`config.mk`:
```
export PLATFORM = asap7
export DESIGN_NAME = uart_apb_regfile_flat
export DESIGN_NICKNAME = d
export VERILOG_FILES = /design/src/rtl/uart_apb_regfile_pkg.sv /design/src/rtl/uart_apb_regfile_if.sv /design/src/rtl/uart_apb_regfile_irq_ctrl.sv /design/src/rtl/uart_apb_regfile.sv /design/src/flat_wrapper.sv
export SDC_FILE = /design/constraint.sdc
export NUM_CORES = 1
export LEC_CHECK = 0
export BUFFER_PORTS_ARGS = -buffer_cell BUFx2_ASAP7_75t_R
export CAP_MARGIN = 20
export CELL_PAD_IN_SITES_DETAIL_PLACEMENT = 1
export CELL_PAD_IN_SITES_GLOBAL_PLACEMENT = 2
export CORE_MARGIN = 1
export CORE_UTILIZATION = 27
export CORNER = TC
export DETAILED_ROUTE_END_ITERATION = 8
export GPL_ROUTABILITY_DRIVEN = 0
export GPL_TIMING_DRIVEN = 0
export HOLD_SLACK_MARGIN = 6.0
export PLACE_DENSITY = 0.81
export SYNTH_ARGS = -nofsm -noshare
export SYNTH_HDL_FRONTEND = slang
export SYNTH_SLANG_ARGS = --single-unit
export TNS_END_PERCENT = 100
```
`constraint.sdc`:
```
# times in ps, capacitances in fF
create_clock -name pclk -period 270 [get_ports pclk]
set_input_delay 54 -clock pclk [delete_from_list [all_inputs] [get_ports pclk]]
set_output_delay 54 -clock pclk [all_outputs]
set_load 3 [all_outputs]
```
`src/rtl/uart_apb_regfile_pkg.sv`:
```
// ----------------------------------------------------------------------------
// uart_reg_pkg
// Register offsets, field bit positions and address decode helper shared by
// the UART register bank and its interrupt controller.
// ----------------------------------------------------------------------------
package uart_reg_pkg;

  // Register byte offsets (word aligned)
  localparam logic [31:0] OFF_TXDATA = 32'h00;
  localparam logic [31:0] OFF_RXDATA = 32'h04;
  localparam logic [31:0] OFF_CTRL   = 32'h08;
  localparam logic [31:0] OFF_BAUD   = 32'h0C;
  localparam logic [31:0] OFF_STATUS = 32'h10;
  localparam logic [31:0] OFF_IER    = 32'h14;
  localparam logic [31:0] OFF_ISR    = 32'h18;

  // CTRL fields: {stop2, par_odd, par_en, rx_en, tx_en}
  localparam int CTRL_TX_EN   = 0;
  localparam int CTRL_RX_EN   = 1;
  localparam int CTRL_PAR_EN  = 2;
  localparam int CTRL_PAR_ODD = 3;
  localparam int CTRL_STOP2   = 4;
  localparam int CTRL_W       = 5;

  // ISR / IER fields
  localparam int ISR_RX_AVAIL = 0;
  localparam int ISR_TX_EMPTY = 1;
  localparam int ISR_RX_OVR   = 2;
  localparam int ISR_TX_OVF   = 3;
  localparam int ISR_W        = 4;

  // STATUS fields: {rx_full, rx_empty, tx_full, tx_empty, tx_busy}
  localparam int STAT_TX_BUSY  = 0;
  localparam int STAT_TX_EMPTY = 1;
  localparam int STAT_TX_FULL  = 2;
  localparam int STAT_RX_EMPTY = 3;
  localparam int STAT_RX_FULL  = 4;
  localparam int STAT_W        = 5;

  typedef enum logic [2:0] {
    SEL_TXDATA,
    SEL_RXDATA,
    SEL_CTRL,
    SEL_BAUD,
    SEL_STATUS,
    SEL_IER,
    SEL_ISR,
    SEL_NONE
  } reg_sel_e;

  // Byte address -> register select; the two LSBs never take part.
  function automatic reg_sel_e reg_decode(input logic [31:0] byte_addr);
    logic [31:0] word_addr;
    word_addr = byte_addr & ~32'h3;
    case (word_addr)
      OFF_TXDATA: reg_decode = SEL_TXDATA;
      OFF_RXDATA: reg_decode = SEL_RXDATA;
      OFF_CTRL:   reg_decode = SEL_CTRL;
      OFF_BAUD:   reg_decode = SEL_BAUD;
      OFF_STATUS: reg_decode = SEL_STATUS;
      OFF_IER:    reg_decode = SEL_IER;
      OFF_ISR:    reg_decode = SEL_ISR;
      default:    reg_decode = SEL_NONE;
    endcase
  endfunction

endpackage

```
`src/rtl/uart_apb_regfile_if.sv`:
```
// ----------------------------------------------------------------------------
// uart_apb_regfile_if
// Register-access port between the APB access FSM (master) and the UART
// register bank (slave).
//   paddr/pwdata   address and write data
//   rd_en/wr_en    single-cycle access strobes
//   prdata/pslverr read data and error, combinational with the strobe
// ----------------------------------------------------------------------------
interface uart_apb_regfile_if #(
  parameter int ADDR_WIDTH = 5,
  parameter int DATA_WIDTH = 32
);
  logic [ADDR_WIDTH-1:0] paddr;
  logic [DATA_WIDTH-1:0] pwdata;
  logic                  rd_en;
  logic                  wr_en;
  logic [DATA_WIDTH-1:0] prdata;
  logic                  pslverr;

  modport master (
    output paddr, pwdata, rd_en, wr_en,
    input  prdata, pslverr
  );

  modport slave (
    input  paddr, pwdata, rd_en, wr_en,
    output prdata, pslverr
  );
endinterface

```
`src/rtl/uart_apb_regfile_irq_ctrl.sv`:
```
// ----------------------------------------------------------------------------
// uart_irq_ctrl
// Sticky interrupt status bits with write-1-to-clear, set-over-clear priority,
// tx_empty rising-edge detection and a registered level interrupt.
// Ports:
//   pclk, preset_n  clock, async active-low reset
//   rx_push, rx_ovr receiver events
//   tx_empty        TX FIFO empty level (edge detected here)
//   tx_ovf_set      TXDATA write dropped because the FIFO was full
//   isr_clr         W1C mask, already qualified by a valid ISR write
//   ier             interrupt enables
//   isr             current status bits
//   irq             |(isr & ier), one cycle behind isr
// ----------------------------------------------------------------------------
module uart_irq_ctrl
  import uart_reg_pkg::*;
(
  input  logic             pclk,
  input  logic             preset_n,
  input  logic             rx_push,
  input  logic             rx_ovr,
  input  logic             tx_empty,
  input  logic             tx_ovf_set,
  input  logic [ISR_W-1:0] isr_clr,
  input  logic [ISR_W-1:0] ier,
  output logic [ISR_W-1:0] isr,
  output logic             irq
);

  logic [ISR_W-1:0] isr_q, isr_d, isr_set;
  logic             tx_empty_q, tx_empty_d;
  logic             irq_q, irq_d;

  always_comb begin
    isr_set               = '0;
    isr_set[ISR_RX_AVAIL] = rx_push;
    isr_set[ISR_TX_EMPTY] = tx_empty & ~tx_empty_q;
    isr_set[ISR_RX_OVR]   = rx_ovr;
    isr_set[ISR_TX_OVF]   = tx_ovf_set;
    // set is OR-ed after the clear so a same-cycle event survives
    isr_d      = (isr_q & ~isr_clr) | isr_set;
    tx_empty_d = tx_empty;
    irq_d      = |(isr_q & ier);
  end

  always_ff @(posedge pclk or negedge preset_n) begin
    if (!preset_n) begin
      isr_q      <= '0;
      tx_empty_q <= 1'b1;
      irq_q      <= 1'b0;
    end else begin
      isr_q      <= isr_d;
      tx_empty_q <= tx_empty_d;
      irq_q      <= irq_d;
    end
  end

  assign isr = isr_q;
  assign irq = irq_q;

endmodule

```
`src/rtl/uart_apb_regfile.sv`:
```
// ----------------------------------------------------------------------------
// uart_apb_regfile
// UART register bank behind the APB access FSM. Decodes rd_en/wr_en strobes,
// holds CTRL/BAUD/IER, bridges TXDATA writes to TX FIFO pushes and RXDATA
// reads to RX FIFO pops, and hosts the interrupt controller.
// Ports:
//   pclk, preset_n            clock, async active-low reset
//   bus (slave)               paddr/pwdata/rd_en/wr_en in, prdata/pslverr out
//   tx_wdata, tx_push         TX FIFO write side
//   tx_full/tx_empty/tx_busy  TX status
//   rx_rdata, rx_pop          RX FIFO show-ahead head and pop
//   rx_empty/rx_full          RX status
//   rx_push, rx_ovr           receiver events
//   ctrl_o, baud_div          configuration outputs
//   irq                       level interrupt
// Build option: UART_PSLVERR_EN enables pslverr on unmapped addresses,
// writes to RXDATA/STATUS and reads of TXDATA; otherwise pslverr is 0.
// ----------------------------------------------------------------------------
module uart_apb_regfile
  import uart_reg_pkg::*;
#(
  parameter int                   ADDR_WIDTH = 5,
  parameter int                   DATA_WIDTH = 32,
  parameter int                   DIV_WIDTH  = 16,
  parameter logic [DIV_WIDTH-1:0] BAUD_RST   = DIV_WIDTH'(54)
) (
  input  logic                 pclk,
  input  logic                 preset_n,
  uart_apb_regfile_if.slave    bus,
  output logic [7:0]           tx_wdata,
  output logic                 tx_push,
  input  logic                 tx_full,
  input  logic                 tx_empty,
  input  logic                 tx_busy,
  input  logic [7:0]           rx_rdata,
  output logic                 rx_pop,
  input  logic                 rx_empty,
  input  logic                 rx_full,
  input  logic                 rx_push,
  input  logic                 rx_ovr,
  output logic [CTRL_W-1:0]    ctrl_o,
  output logic [DIV_WIDTH-1:0] baud_div,
  output logic                 irq
);

  reg_sel_e    sel;
  logic        wr, rd;
  logic        acc_err;
  logic        wr_ok, rd_ok;
  logic [31:0] addr_ext;

  assign addr_ext = 32'(bus.paddr);
  assign sel      = reg_decode(addr_ext);
  // wr_en wins if both strobes ever appear together
  assign wr       = bus.wr_en;
  assign rd       = bus.rd_en & ~bus.wr_en;

`ifdef UART_PSLVERR_EN
  assign acc_err = (wr | rd) &
                   ((sel == SEL_NONE) |
                    (wr & ((sel == SEL_RXDATA) | (sel == SEL_STATUS))) |
                    (rd & (sel == SEL_TXDATA)));
`else
  assign acc_err = 1'b0;
`endif

  assign wr_ok       = wr & ~acc_err;
  assign rd_ok       = rd & ~acc_err;
  assign bus.pslverr = acc_err;

  // Configuration registers
  logic [CTRL_W-1:0]    ctrl_q, ctrl_d;
  logic [DIV_WIDTH-1:0] baud_q, baud_d;
  logic [ISR_W-1:0]     ier_q, ier_d;

  always_comb begin
    ctrl_d = ctrl_q;
    baud_d = baud_q;
    ier_d  = ier_q;
    if (wr_ok) begin
      case (sel)
        SEL_CTRL: ctrl_d = bus.pwdata[CTRL_W-1:0];
        SEL_BAUD: baud_d = bus.pwdata[DIV_WIDTH-1:0];
        SEL_IER:  ier_d  = bus.pwdata[ISR_W-1:0];
        default:  ;
      endcase
    end
  end

  always_ff @(posedge pclk or negedge preset_n) begin
    if (!preset_n) begin
      ctrl_q <= '0;
      baud_q <= BAUD_RST;
      ier_q  <= '0;
    end else begin
      ctrl_q <= ctrl_d;
      baud_q <= baud_d;
      ier_q  <= ier_d;
    end
  end

  assign ctrl_o   = ctrl_q;
  assign baud_div = baud_q;

  // TX bridge: a push when there is room, otherwise flag the dropped byte
  logic tx_wr, tx_ovf_set;
  assign tx_wr      = wr_ok & (sel == SEL_TXDATA);
  assign tx_push    = tx_wr & ~tx_full;
  assign tx_ovf_set = tx_wr & tx_full;
  assign tx_wdata   = bus.pwdata[7:0];

  // Interrupts
  logic [ISR_W-1:0] isr, isr_clr;
  assign isr_clr = (wr_ok && sel == SEL_ISR) ? bus.pwdata[ISR_W-1:0] : '0;

  uart_irq_ctrl u_irq_ctrl (
    .pclk       (pclk),
    .preset_n   (preset_n),
    .rx_push    (rx_push),
    .rx_ovr     (rx_ovr),
    .tx_empty   (tx_empty),
    .tx_ovf_set (tx_ovf_set),
    .isr_clr    (isr_clr),
    .ier        (ier_q),
    .isr        (isr),
    .irq        (irq)
  );

  // Status word
  logic [STAT_W-1:0] status;
  always_comb begin
    status                = '0;
    status[STAT_TX_BUSY]  = tx_busy;
    status[STAT_TX_EMPTY] = tx_empty;
    status[STAT_TX_FULL]  = tx_full;
    status[STAT_RX_EMPTY] = rx_empty;
    status[STAT_RX_FULL]  = rx_full;
  end

  // Read mux; zero whenever no valid read is in progress
  logic [DATA_WIDTH-1:0] rd_data;
  logic                  rx_pop_c;

  always_comb begin
    rd_data  = '0;
    rx_pop_c = 1'b0;
    if (rd_ok) begin
      case (sel)
        SEL_RXDATA: begin
          if (!rx_empty) begin
            rd_data[7:0] = rx_rdata;
            rx_pop_c     = 1'b1;
          end
        end
        SEL_CTRL:   rd_data[CTRL_W-1:0]    = ctrl_q;
        SEL_BAUD:   rd_data[DIV_WIDTH-1:0] = baud_q;
        SEL_STATUS: rd_data[STAT_W-1:0]    = status;
        SEL_IER:    rd_data[ISR_W-1:0]     = ier_q;
        SEL_ISR:    rd_data[ISR_W-1:0]     = isr;
        default:    ;
      endcase
    end
  end

  assign bus.prdata = rd_data;
  assign rx_pop     = rx_pop_c;

  // Write data above the widest register is never stored
  logic unused_pwdata;
  assign unused_pwdata = ^bus.pwdata[DATA_WIDTH-1:DIV_WIDTH];

endmodule

```
`src/flat_wrapper.sv`:
```
// flat-port wrapper written by rule: the top's interface ports become plain ports
module uart_apb_regfile_flat import uart_reg_pkg::*;
#(
  parameter int                   ADDR_WIDTH = 5,
  parameter int                   DATA_WIDTH = 32,
  parameter int                   DIV_WIDTH  = 16,
  parameter logic [DIV_WIDTH-1:0] BAUD_RST   = DIV_WIDTH'(54)
)
  (pclk, preset_n, tx_wdata, tx_push, tx_full, tx_empty, tx_busy, rx_rdata, rx_pop, rx_empty, rx_full, rx_push, rx_ovr, ctrl_o, baud_div, irq, bus_paddr, bus_pwdata, bus_rd_en, bus_wr_en, bus_prdata, bus_pslverr);
  uart_apb_regfile_if #(.ADDR_WIDTH(ADDR_WIDTH), .DATA_WIDTH(DATA_WIDTH)) bus_i ();
  input  logic pclk;
  input  logic preset_n;
  output logic [7:0] tx_wdata;
  output logic tx_push;
  input  logic tx_full;
  input  logic tx_empty;
  input  logic tx_busy;
  input  logic [7:0] rx_rdata;
  output logic rx_pop;
  input  logic rx_empty;
  input  logic rx_full;
  input  logic rx_push;
  input  logic rx_ovr;
  output logic [CTRL_W-1:0] ctrl_o;
  output logic [DIV_WIDTH-1:0] baud_div;
  output logic irq;
  input wire logic [$bits(bus_i.paddr)-1:0] bus_paddr;
  input wire logic [$bits(bus_i.pwdata)-1:0] bus_pwdata;
  input wire logic [$bits(bus_i.rd_en)-1:0] bus_rd_en;
  input wire logic [$bits(bus_i.wr_en)-1:0] bus_wr_en;
  output wire logic [$bits(bus_i.prdata)-1:0] bus_prdata;
  output wire logic [$bits(bus_i.pslverr)-1:0] bus_pslverr;
  assign bus_i.paddr = bus_paddr;
  assign bus_i.pwdata = bus_pwdata;
  assign bus_i.rd_en = bus_rd_en;
  assign bus_i.wr_en = bus_wr_en;
  assign bus_prdata = bus_i.prdata;
  assign bus_pslverr = bus_i.pslverr;
  uart_apb_regfile #(.ADDR_WIDTH(ADDR_WIDTH), .DATA_WIDTH(DATA_WIDTH), .DIV_WIDTH(DIV_WIDTH), .BAUD_RST(BAUD_RST)) u_core (.pclk(pclk), .preset_n(preset_n), .bus(bus_i), .tx_wdata(tx_wdata), .tx_push(tx_push), .tx_full(tx_full), .tx_empty(tx_empty), .tx_busy(tx_busy), .rx_rdata(rx_rdata), .rx_pop(rx_pop), .rx_empty(rx_empty), .rx_full(rx_full), .rx_push(rx_push), .rx_ovr(rx_ovr), .ctrl_o(ctrl_o), .baud_div(baud_div), .irq(irq));
endmodule
```
==> qor.csv, run 1 <==
stage,metric,value,unit
outcome,outcome,finished with violations,
outcome,violations,setup timing,
timing,fin_hold_ws,15.8,ps
logic_synthesis,synth_seq_cells,31,
grt,gr-total-overflow,0,
logic_synthesis,avgSynthCellArea,0.124,um2
timing,grt_setup_unrepaired,yes,
grt,grt_pass1_wl,1.25,mm
power_and_ir_drop,p_leak,35.7,nW
cells_and_area,drive_gt1_share,55.6,%
routing,drt-total-wl,822,um
run,maxCapViolations,0,
die,die_w,12.4,um
routing,wl_m3,376,um
placement,place_area,39.6,um2
critical_path,r2r_end,u_core.ctrl_o[2]$_DFFE_PN0P_,
clocking,cts_tree,built,
clocking,clk_latency,51,ps
clocking,clock_path_buffers,2,
placement,dp_hpwl,653,um
cells_and_area,antenna_cells,0,
critical_path,end_kind,output pin,
routing,drtIter0Drc,51,
routing,highest_layer,M5,
critical_path,crit_type,register to output pin,
cells_and_area,fin_nets,445,
timing,worst_pin_slew,157,ps
die,fp.dieArea,154,um2
timing,hold_viol,0,
cells_and_area,syn_to_final_growth,44.4,%
routing,routedWlPerCell,1.76,um
grt,grt_max_degree,32,
die,start_util,27.6,%
critical_path,crit_arrival,230,ps
critical_path,crit_path_end,bus_prdata[3],
timing,period_share,105,%
critical_path,ff2ff_path_depth,4,
clocking,cts_buffers,5,
logic_synthesis,synth_warnings,1,
routing,antenna_left,0,
die,io_pins,121,
power_and_ir_drop,p_per_area,9970,nW/um2
routing,m4_length,70,um
power_and_ir_drop,vdd_ir_drop_max,2.17,mV
hold_path,hp-class,input port to register,
timing,setup_ws,-13.7,ps
critical_path,r2r-start,u_core.ctrl_o[2]$_DFFE_PN0P_,
critical_path,critical_path.slowest_cell,DFFASRHQNx1,
routing,drc,0,
clocking,path_clk_slew,30,ps
timing,max_slew_margin,50.8,%
die,die_h,12.4,um
critical_path,crit_start,u_core.u_irq_ctrl.isr[3]$_DFF_PN0_,
critical_path,r2r_slack,112,ps
grt,grt_pass1_vias,2557,
die,rows,38,
critical_path,crit_fanout,2,
logic_synthesis,synth.yosys.seq_area_share,40.1,%
cells_and_area,postLayoutCellArea,42.3,um2
logic_synthesis,synthCells,236,
placement,io_buffers,83,
clocking,cts_num_sinks,31,
critical_path,slowest_delay,65,ps
routing,first_pass_iters,3,
critical_path,required,216,ps
logic_synthesis,yosys.cell_types.count,28,
logic_synthesis,synth_area,29.3,um2
die,core,106,um2
timing,setup_tns,-47.3,ps
clocking,htree_levels,2,
timing,period_minus_slack,284,ps
clocking,root_buffer,BUFx2,
placement,placedCellCount,441,
routing,vias_per_cell,5.43,
critical_path,start_kind,register,
grt,grt_usage,6.50,%
timing,setup_viol,5,
placement,dp_slack,-9.89,ps
timing,drv_slew,0,
routing,wl_m2,300,um
critical_path,path_cells,INVx1 -> AND4x2 -> AO221x1 -> OA21x2 -> BUFx6f,
cells_and_area,fin_cells,466,
timing,timing.fmax,3520,MHz
timing,finClkSkew,3.57,ps
routing,vias,2530,
==> metrics by stage <==
step           power (mW)  utilization [%]
2_1_floorplan       0.269                -
3_3_place_gp        0.318             37.2
3_5_place_dp        0.320             37.2
4_1_cts             0.421             39.5
5_1_grt             0.438             39.8
6_report            0.422             39.8
==> per-layer routing <==
metal  global-route usage [%]  vias to the layer above
M2                       14.1                     1305
M7                          0                        -
M6                          0                        0
M4                       2.05                       74
M1                          -                      990
M3                       12.5                      161
M5                       3.32                        0
==> critical path, delay by kind of cell (launching register included) <==
kind | cells | cell delay, ps
and+or+nand+nor | 1 | 34
DFF | 1 | 65
buffers and inverters | 2 | 34
AOI/OAI and AO/OA | 2 | 44
==> cells in the final DEF, fill, tap and decap left out, drive strengths merged <==
cell	n
AOI21	1
AND4	5
NAND2	15
NOR2	13
AND3	11
OR3	2
AO221	2
OAI21	1
AO21	22
BUF	145
INV	37
OR4	4
OR2	2
AO33	1
OA21	18
TIELO	17
AO22	3
OA211	4
DFFASRHQN	31
TIEHI	31
OA31	2
AND2	23
==> cell usage after synthesis <==
library cell / number / area share [%]
AND2x2: 23 / 6.9
AND3x1: 11 / 3.3
AND4x1: 2 / 0.70
AND4x2: 3 / 1.2
AO21x1: 12 / 3.6
AO21x2: 10 / 3.5
AO221x1: 2 / 0.99
AO22x1: 3 / 1.3
AO33x2: 1 / 0.50
AOI21x1: 1 / 0.40
BUFx2: 25 / 6.2
BUFx3: 7 / 2.1
BUFx6f: 5 / 2.5
DFFASRHQNx1: 31 / 40
INVx1: 34 / 5.1
INVx2: 2 / 0.40
INVx5: 1 / 0.35
NAND2x1: 15 / 4.5
NOR2x1: 13 / 3.9
OA211x2: 4 / 1.6
OA21x2: 18 / 6.3
OA31x2: 2 / 1.5
OAI21x1: 1 / 0.40
OR2x2: 2 / 0.60
OR3x1: 2 / 0.60
OR4x1: 4 / 1.4
TIEHIx1: 1 / 0.15
TIELOx1: 1 / 0.15
==> cells by family (layout without fill, tap and decap cells) <==
kind of cell,Yosys count,after routing,synth area share (%)
other,2,48,0.298
AND/OR/NAND/NOR,75,75,23.0
AO/OA/AOI/OAI,54,54,20.0
buffers and inverters,74,182,16.6
flip-flops,31,31,40.1
==> flip-flops by register name (all words and copies together) (netlist names) <==
signal,cells
u_core.ier_q,4
u_core.u_irq_ctrl.irq,1
u_core.u_irq_ctrl.isr,4
u_core.baud_div,16
u_core.ctrl_o,5
u_core.u_irq_ctrl.tx_empty_q,1
==> how the worst min path moves through the flow <==
stage | startpoint | to | slack [ps] | depth (start not counted)
floorplan | preset_n | u_core.baud_div[1]$_DFFE_PN1P_ | 27 | 0
global placement | u_core.u_irq_ctrl.tx_empty_q$_DFF_PN1_ | u_core.u_irq_ctrl.isr[1]$_DFF_PN0_ | 62 | 1
detailed placement | tx_empty | u_core.u_irq_ctrl.tx_empty_q$_DFF_PN1_ | 63 | 1
CTS | rx_ovr | u_core.u_irq_ctrl.isr[2]$_DFF_PN0_ | 15 | 2
global route | rx_ovr | u_core.u_irq_ctrl.isr[2]$_DFF_PN0_ | 12 | 2
finish | rx_ovr | u_core.u_irq_ctrl.isr[2]$_DFF_PN0_ | 16 | 2
==> cell type report <==
| type | instances | area [um2] |
|---|---|---|
| Clock buffer | 8 | 0.714 |
| Sequential cell | 31 | 11.8 |
| Fill cell | 730 | 64.0 |
| Multi-Input combinational cell | 129 | 12.7 |
| Tie cell | 48 | 2.10 |
| Inverter | 37 | 1.81 |
| Tap cell | 76 | 2.22 |
| Timing Repair Buffer | 100 | 7.92 |
| Buffer | 37 | 3.16 |
==> power breakdown <==
group	internal, mW	switching [mW]
sequential	0.146	0.0147
clock	0.0415	0.0460
combinational	0.0862	0.0877
==> timing repair <==
item | 4_1_cts | 5_1_grt
gates resized for setup | 19 | 1
endpoints found under the hold margin | 1 | 0
hold buffers | 1 | 0
cloned | 1 | 0
setup buffers | 12 | 3
endpoints found under the setup margin | 8 | 13
pin swaps | 8 | 6
Note: power is estimated with default switching activity, not from simulation.
==> run 2: changes to the inputs <==
CORE_UTILIZATION = 28   (was 27)
CTS_BUF_LIST = BUFx8_ASAP7_75t_R   (was default)
PLACE_DENSITY = 0.83   (was 0.81)
==> qor.csv, run 2 (synthesis gave the netlist of run 1 again) <==
stage,metric,value,unit
outcome,outcome,finished with violations,
outcome,violations,setup timing,
timing,setup_ws,-5.34,ps
timing,drv_slew,0,
routing,drc,0,
routing,wl_m3,378,um
placement,dp_slack,-12.9,ps
cells_and_area,antenna_cells,0,
timing,timing.fmax,3630,MHz
cells_and_area,utilization,41.8,%
die,die_h,12.2,um
clocking,holdBufCountCts,0,
grt,grt_max_degree,32,
timing,worst_pin_slew,149,ps
critical_path,start_kind,register,
routing,drtIter0Drc,42,
placement,dp_hpwl,644,um
cells_and_area,final_common_cell,BUFx2,
grt,grt_usage,6.73,%
timing,hold_viol,0,
die,io_pins,121,
critical_path,crit_type,register to output pin,
routing,vias_per_cell,5.52,
timing,period_minus_slack,275,ps
cells_and_area,largest_register_ffs,16,
timing,grt_setup_unrepaired,yes,
critical_path,end_kind,output pin,
timing,period_share,102,%
clocking,cts_num_sinks,31,
cells_and_area,final_cell_mix,"BUFx2 (101), DFFASRHQNx1 (31), TIEHIx1 (31), INVx1 (30), BUFx3 (23)",
clocking,cts_tree,built,
clocking,cts_buffers,5,
die,die_w,12.2,um
routing,drt-total-wl,825,um
power_and_ir_drop,p_per_area,10700,nW/um2
routing,antenna_left,0,
cells_and_area,fill_cells,731,
routing,first_pass_iters,3,
cells_and_area,syn_to_final_growth,45.4,%
grt,grt_pass1_vias,2561,
die,core,102,um2
routing,vias,2550,
die,start_util,28.8,%
routing,m4_length,71,um
cells_and_area,drive_gt1_share,55.2,%
routing,highest_layer,M5,
timing,finClkSkew,1.31,ps
die,fp.dieArea,150,um2
hold_path,hp-class,input port to register,
timing,max_slew_margin,53.3,%
clocking,clk_latency,47,ps
critical_path,crit_fanout,2,
clocking,root_buffer,BUFx8,
routing,routedWlPerCell,1.79,um
critical_path,required,216,ps
grt,grt_pass1_wl,1.27,mm
timing,setup_viol,4,
run,maxCapViolations,0,
grt,gr-total-overflow,0,
clocking,htree_levels,2,
power_and_ir_drop,vdd_ir_drop_max,3.03,mV
routing,wl_m2,300,um
clocking,path_clk_slew,15,ps
critical_path,crit_arrival,221,ps
placement,io_buffers,83,
clocking,clock_path_buffers,2,
cells_and_area,fin_nets,443,
power_and_ir_drop,p_leak,36.3,nW
die,rows,37,
run 2: layer usage:
| layer | GRT usage (%) | vias to the layer above |
|---|---|---|
| M5 | 3.45 | 0 |
| M4 | 1.98 | 76 |
| M3 | 13.1 | 161 |
| M6 | 0 | 0 |
| M1 | - | 986 |
| M7 | 0 | - |
| M2 | 14.5 | 1327 |
run 2: worst max-delay path: stages (launching register included):
cell and delay (ps):
DFFASRHQNx1 60, INVx1 15, AND3x1 18, OA211x2 31, OR3x1 28, BUFx3 22
run 2: cell type report:
class | count | area [um2] | area share, %
clock buffers | 5 | 0.875 | 2.05
inverters | 37 | 1.78 | 4.17
clock inverters | 3 | 0.233 | 0.547
multi-input cells | 129 | 12.8 | 30.0
plain buffers | 37 | 3.22 | 7.56
repair buffers | 98 | 7.73 | 18.1
well taps | 74 | 2.16 | 5.06
tie cells | 48 | 2.10 | 4.92
flip-flops and latches | 31 | 11.8 | 27.6
run 2: worst paths after layout:
| check | startpoint | to | slack (ps) | cells after the start |
|---|---|---|---|---|
| max | u_core.ctrl_o[2]$_DFFE_PN0P_ | bus_prdata[2] | -5 | 5 |
| min | tx_empty | u_core.u_irq_ctrl.tx_empty_q$_DFF_PN1_ | 11 | 1 |
| max reg2reg | u_core.u_irq_ctrl.isr[1]$_DFF_PN0_ | u_core.u_irq_ctrl.irq$_DFF_PN0_ | 114 | 4 |
| min reg2reg | u_core.u_irq_ctrl.tx_empty_q$_DFF_PN1_ | u_core.u_irq_ctrl.isr[1]$_DFF_PN0_ | 62 | 1 |
| max in group asynchronous | preset_n | u_core.baud_div[4]$_DFFE_PN1P_ | 171 | 1 |
| min in group asynchronous | preset_n | u_core.ctrl_o[2]$_DFFE_PN0P_ | 31 | 1 |
run 2: report_power, final:
group | switching, mW | internal [mW]
Clock | 0.0556 | 0.0674
Sequential | 0.0152 | 0.147
Combinational | 0.0866 | 0.0861
run 2: stage by stage:
stage               hold slack (ps)  total power [mW]  setup TNS, ps  std cells  instance area [um2]
floorplan                      27.3             0.269              0        282                 31.3
global placement               62.6             0.318          -55.6        439                 39.5
detailed placement             62.3             0.319          -56.6        439                 39.5
CTS                            10.3             0.454          -12.8        457                 42.0
global route                   10.3             0.475          -36.3        462                 42.6
finish                         11.0             0.458          -10.6        462                 42.6
run 2: what timing repair did:
| action | in CTS | in global routing |
|---|---|---|
| endpoints found under the hold margin | 0 | 0 |
| setup endpoints to repair | 8 | 9 |
| gates resized for setup | 17 | 6 |
| pin swaps | 10 | 6 |
| gates cloned | 1 | 0 |
| setup buffers | 9 | 5 |
==> run 3: changes to the inputs <==
CORE_UTILIZATION = 27   (was 28)
CTS_BUF_LIST = default   (was BUFx8_ASAP7_75t_R)
PLACE_DENSITY = 0.85   (was 0.83)
==> qor.csv, run 3 (synthesis gave the netlist of run 1 again) <==
stage,metric,value,unit
grt,grt_pass1_vias,2538,
cells_and_area,multiInputGateArea,12.8,um2
routing,vias_per_cell,5.49,
hold_path,min_to,u_core.u_irq_ctrl.isr[0]$_DFF_PN0_,
timing,period_share,106,%
cells_and_area,fill_cells,745,
outcome,violations,setup timing,
die,die_w,12.4,um
cells_and_area,drive_gt1_share,55.0,%
clocking,clock_path_buffers,2,
die,rows,38,
clocking,cts_buffers,5,
hold_path,whs_path_depth,2,
critical_path,ff2ff_path_depth,5,
cells_and_area,fin_nets,446,
critical_path,crit_type,register to output pin,
critical_path,crit_fanout,2,
timing,drv_slew,0,
cells_and_area,fin_cells,467,
timing,timing.fmax,3510,MHz
power_and_ir_drop,pwr-share-seq,38.0,%
power_and_ir_drop,vdd_ir_drop_max,2.50,mV
die,core,106,um2
power_and_ir_drop,intPower,0.274,mW
cells_and_area,final_cell_mix,"BUFx2 (109), INVx1 (32), DFFASRHQNx1 (31), TIEHIx1 (31), BUFx3 (25)",
critical_path,r2r_slack,96,ps
clocking,htree_levels,2,
cells_and_area,postLayoutCellArea,42.5,um2
routing,antenna_left,0,
clocking,clk_latency,50,ps
placement,placedCellCount,441,
hold_path,hp-start,rx_push,
clocking,path_clk_slew,30,ps
routing,drtIter0Drc,40,
cells_and_area,utilization,39.9,%
cells_and_area,final_common_cell,BUFx2,
grt,grt_usage,6.49,%
timing,max_slew_margin,49.8,%
die,die_h,12.4,um
critical_path,r2r_end,u_core.u_irq_ctrl.irq$_DFF_PN0_,
clocking,cts_tree,built,
timing,setup_viol,5,
grt,grt_pass1_wl,1.24,mm
power_and_ir_drop,p_leak,35.9,nW
power_and_ir_drop,switching_share,34.9,%
routing,routedWlPerCell,1.76,um
cells_and_area,syn_to_final_growth,44.9,%
timing,worst_pin_slew,161,ps
power_and_ir_drop,clkPwrFrac,20.7,%
cells_and_area,regArea,11.8,um2
die,start_util,27.6,%
routing,first_pass_iters,2,
power_and_ir_drop,p_per_area,9910,nW/um2
power_and_ir_drop,comb_power_share,41.3,%
placement,place_area,39.6,um2
timing,hold_viol,0,
routing,drc,0,
power_and_ir_drop,p_sw,0.147,mW
routing,drt-total-wl,822,um
critical_path,r2r-start,u_core.u_irq_ctrl.isr[1]$_DFF_PN0_,
die,io_pins,121,
cells_and_area,antenna_cells,0,
die,fp.dieArea,154,um2
timing,period_minus_slack,285,ps
critical_path,required,216,ps
clocking,cts_num_sinks,31,
timing,setup_ws,-15.0,ps
timing,grt_setup_unrepaired,yes,
timing,finClkSkew,3.59,ps
clocking,root_buffer,BUFx2,
critical_path,end_kind,output pin,
routing,vias,2566,
timing,fin_hold_ws,17.3,ps
grt,grt_max_degree,32,
placement,io_buffers,83,
cells_and_area,largest_register_ffs,16,
hold_path,hp-class,input port to register,
placement,dp_hpwl,653,um
outcome,outcome,finished with violations,
grt,gr-total-overflow,0,
critical_path,crit_arrival,231,ps
critical_path,start_kind,register,
run,maxCapViolations,0,
-- run 3: cell count changes in the layout (fill, tap and decap cells not counted) --
| cell | before | now |
|---|---|---|
| BUFx3 | 23 | 25 |
| INVx2 | 6 | 3 |
| BUFx10 | 0 | 1 |
| INVx4 | 2 | 0 |
| BUFx2 | 101 | 109 |
| BUFx8 | 5 | 0 |
| BUFx6f | 10 | 9 |
| BUFx4f | 1 | 2 |
| INVx1 | 30 | 32 |
-- run 3: area by class of cell --
type | instances | share of cell area [%]
Inverter | 37 | 4.12
Clock buffer | 8 | 1.68
Multi-Input combinational cell | 129 | 30.1
Timing Repair Buffer | 101 | 18.8
Buffer | 37 | 7.52
Tap cell | 76 | 5.22
Tie cell | 48 | 4.94
Sequential cell | 31 | 27.7
-- run 3: power by group through the flow --
stage                     registers [mW]  clock network [mW]  logic, mW
after CTS                          0.160              0.0884      0.172
final                              0.160              0.0871      0.174
after floorplan                    0.163                   0      0.106
after detailed placement           0.165                   0      0.154
after global routing               0.161              0.0930      0.183
after global placement             0.165                   0      0.153
-- run 3: worst max-delay path by stage --
| stage | slack [ps] | cells past startpoint | startpoint | endpoint |
|---|---|---|---|---|
| global route | -24 | 5 | u_core.u_irq_ctrl.isr[3]$_DFF_PN0_ | bus_prdata[3] |
| global placement | -11 | 7 | bus_wr_en | bus_prdata[6] |
| detailed placement | -12 | 7 | bus_wr_en | bus_prdata[6] |
| CTS | -17 | 5 | u_core.ctrl_o[2]$_DFFE_PN0P_ | bus_prdata[2] |
| floorplan | 31 | 6 | bus_paddr[2] | bus_prdata[5] |
| finish | -15 | 5 | u_core.ctrl_o[2]$_DFFE_PN0P_ | bus_prdata[2] |
-- run 3: stage by stage --
stage / power [mW] / TNS [ps] / setup slack, ps
finish: 0.421 / -46.2 / -15.0
global route: 0.438 / -96.5 / -24.0
CTS: 0.420 / -52.2 / -16.8
detailed placement: 0.319 / -52.1 / -11.8
global placement: 0.318 / -47.8 / -10.8
floorplan: 0.269 / 0 / 30.7
-- run 3: repair_timing --
action | CTS | global route
cloned | 1 | 0
pin swaps | 11 | 3
setup buffers | 13 | 3
gates resized for setup | 17 | 3
hold buffers | 1 | 0
hold endpoints to repair | 1 | 0
endpoints found under the setup margin | 8 | 13
-- run 3: per-layer routing --
layer  global-route usage (%)  routed length (um)  up-vias
M1                          -                   -      992
M2                       13.0                 277     1334
M3                       13.0                 385      157
M4                       2.45                  75       83
M5                       3.51                  84        0
M6                          0                   0        0
M7                          0                   0        -
-- run 3: critical path: stages (launching register included) --
cell and delay (ps):
DFFASRHQNx1 64, INVx1 16, AND3x1 18, OA211x2 31, OR3x1 29, BUFx3 22
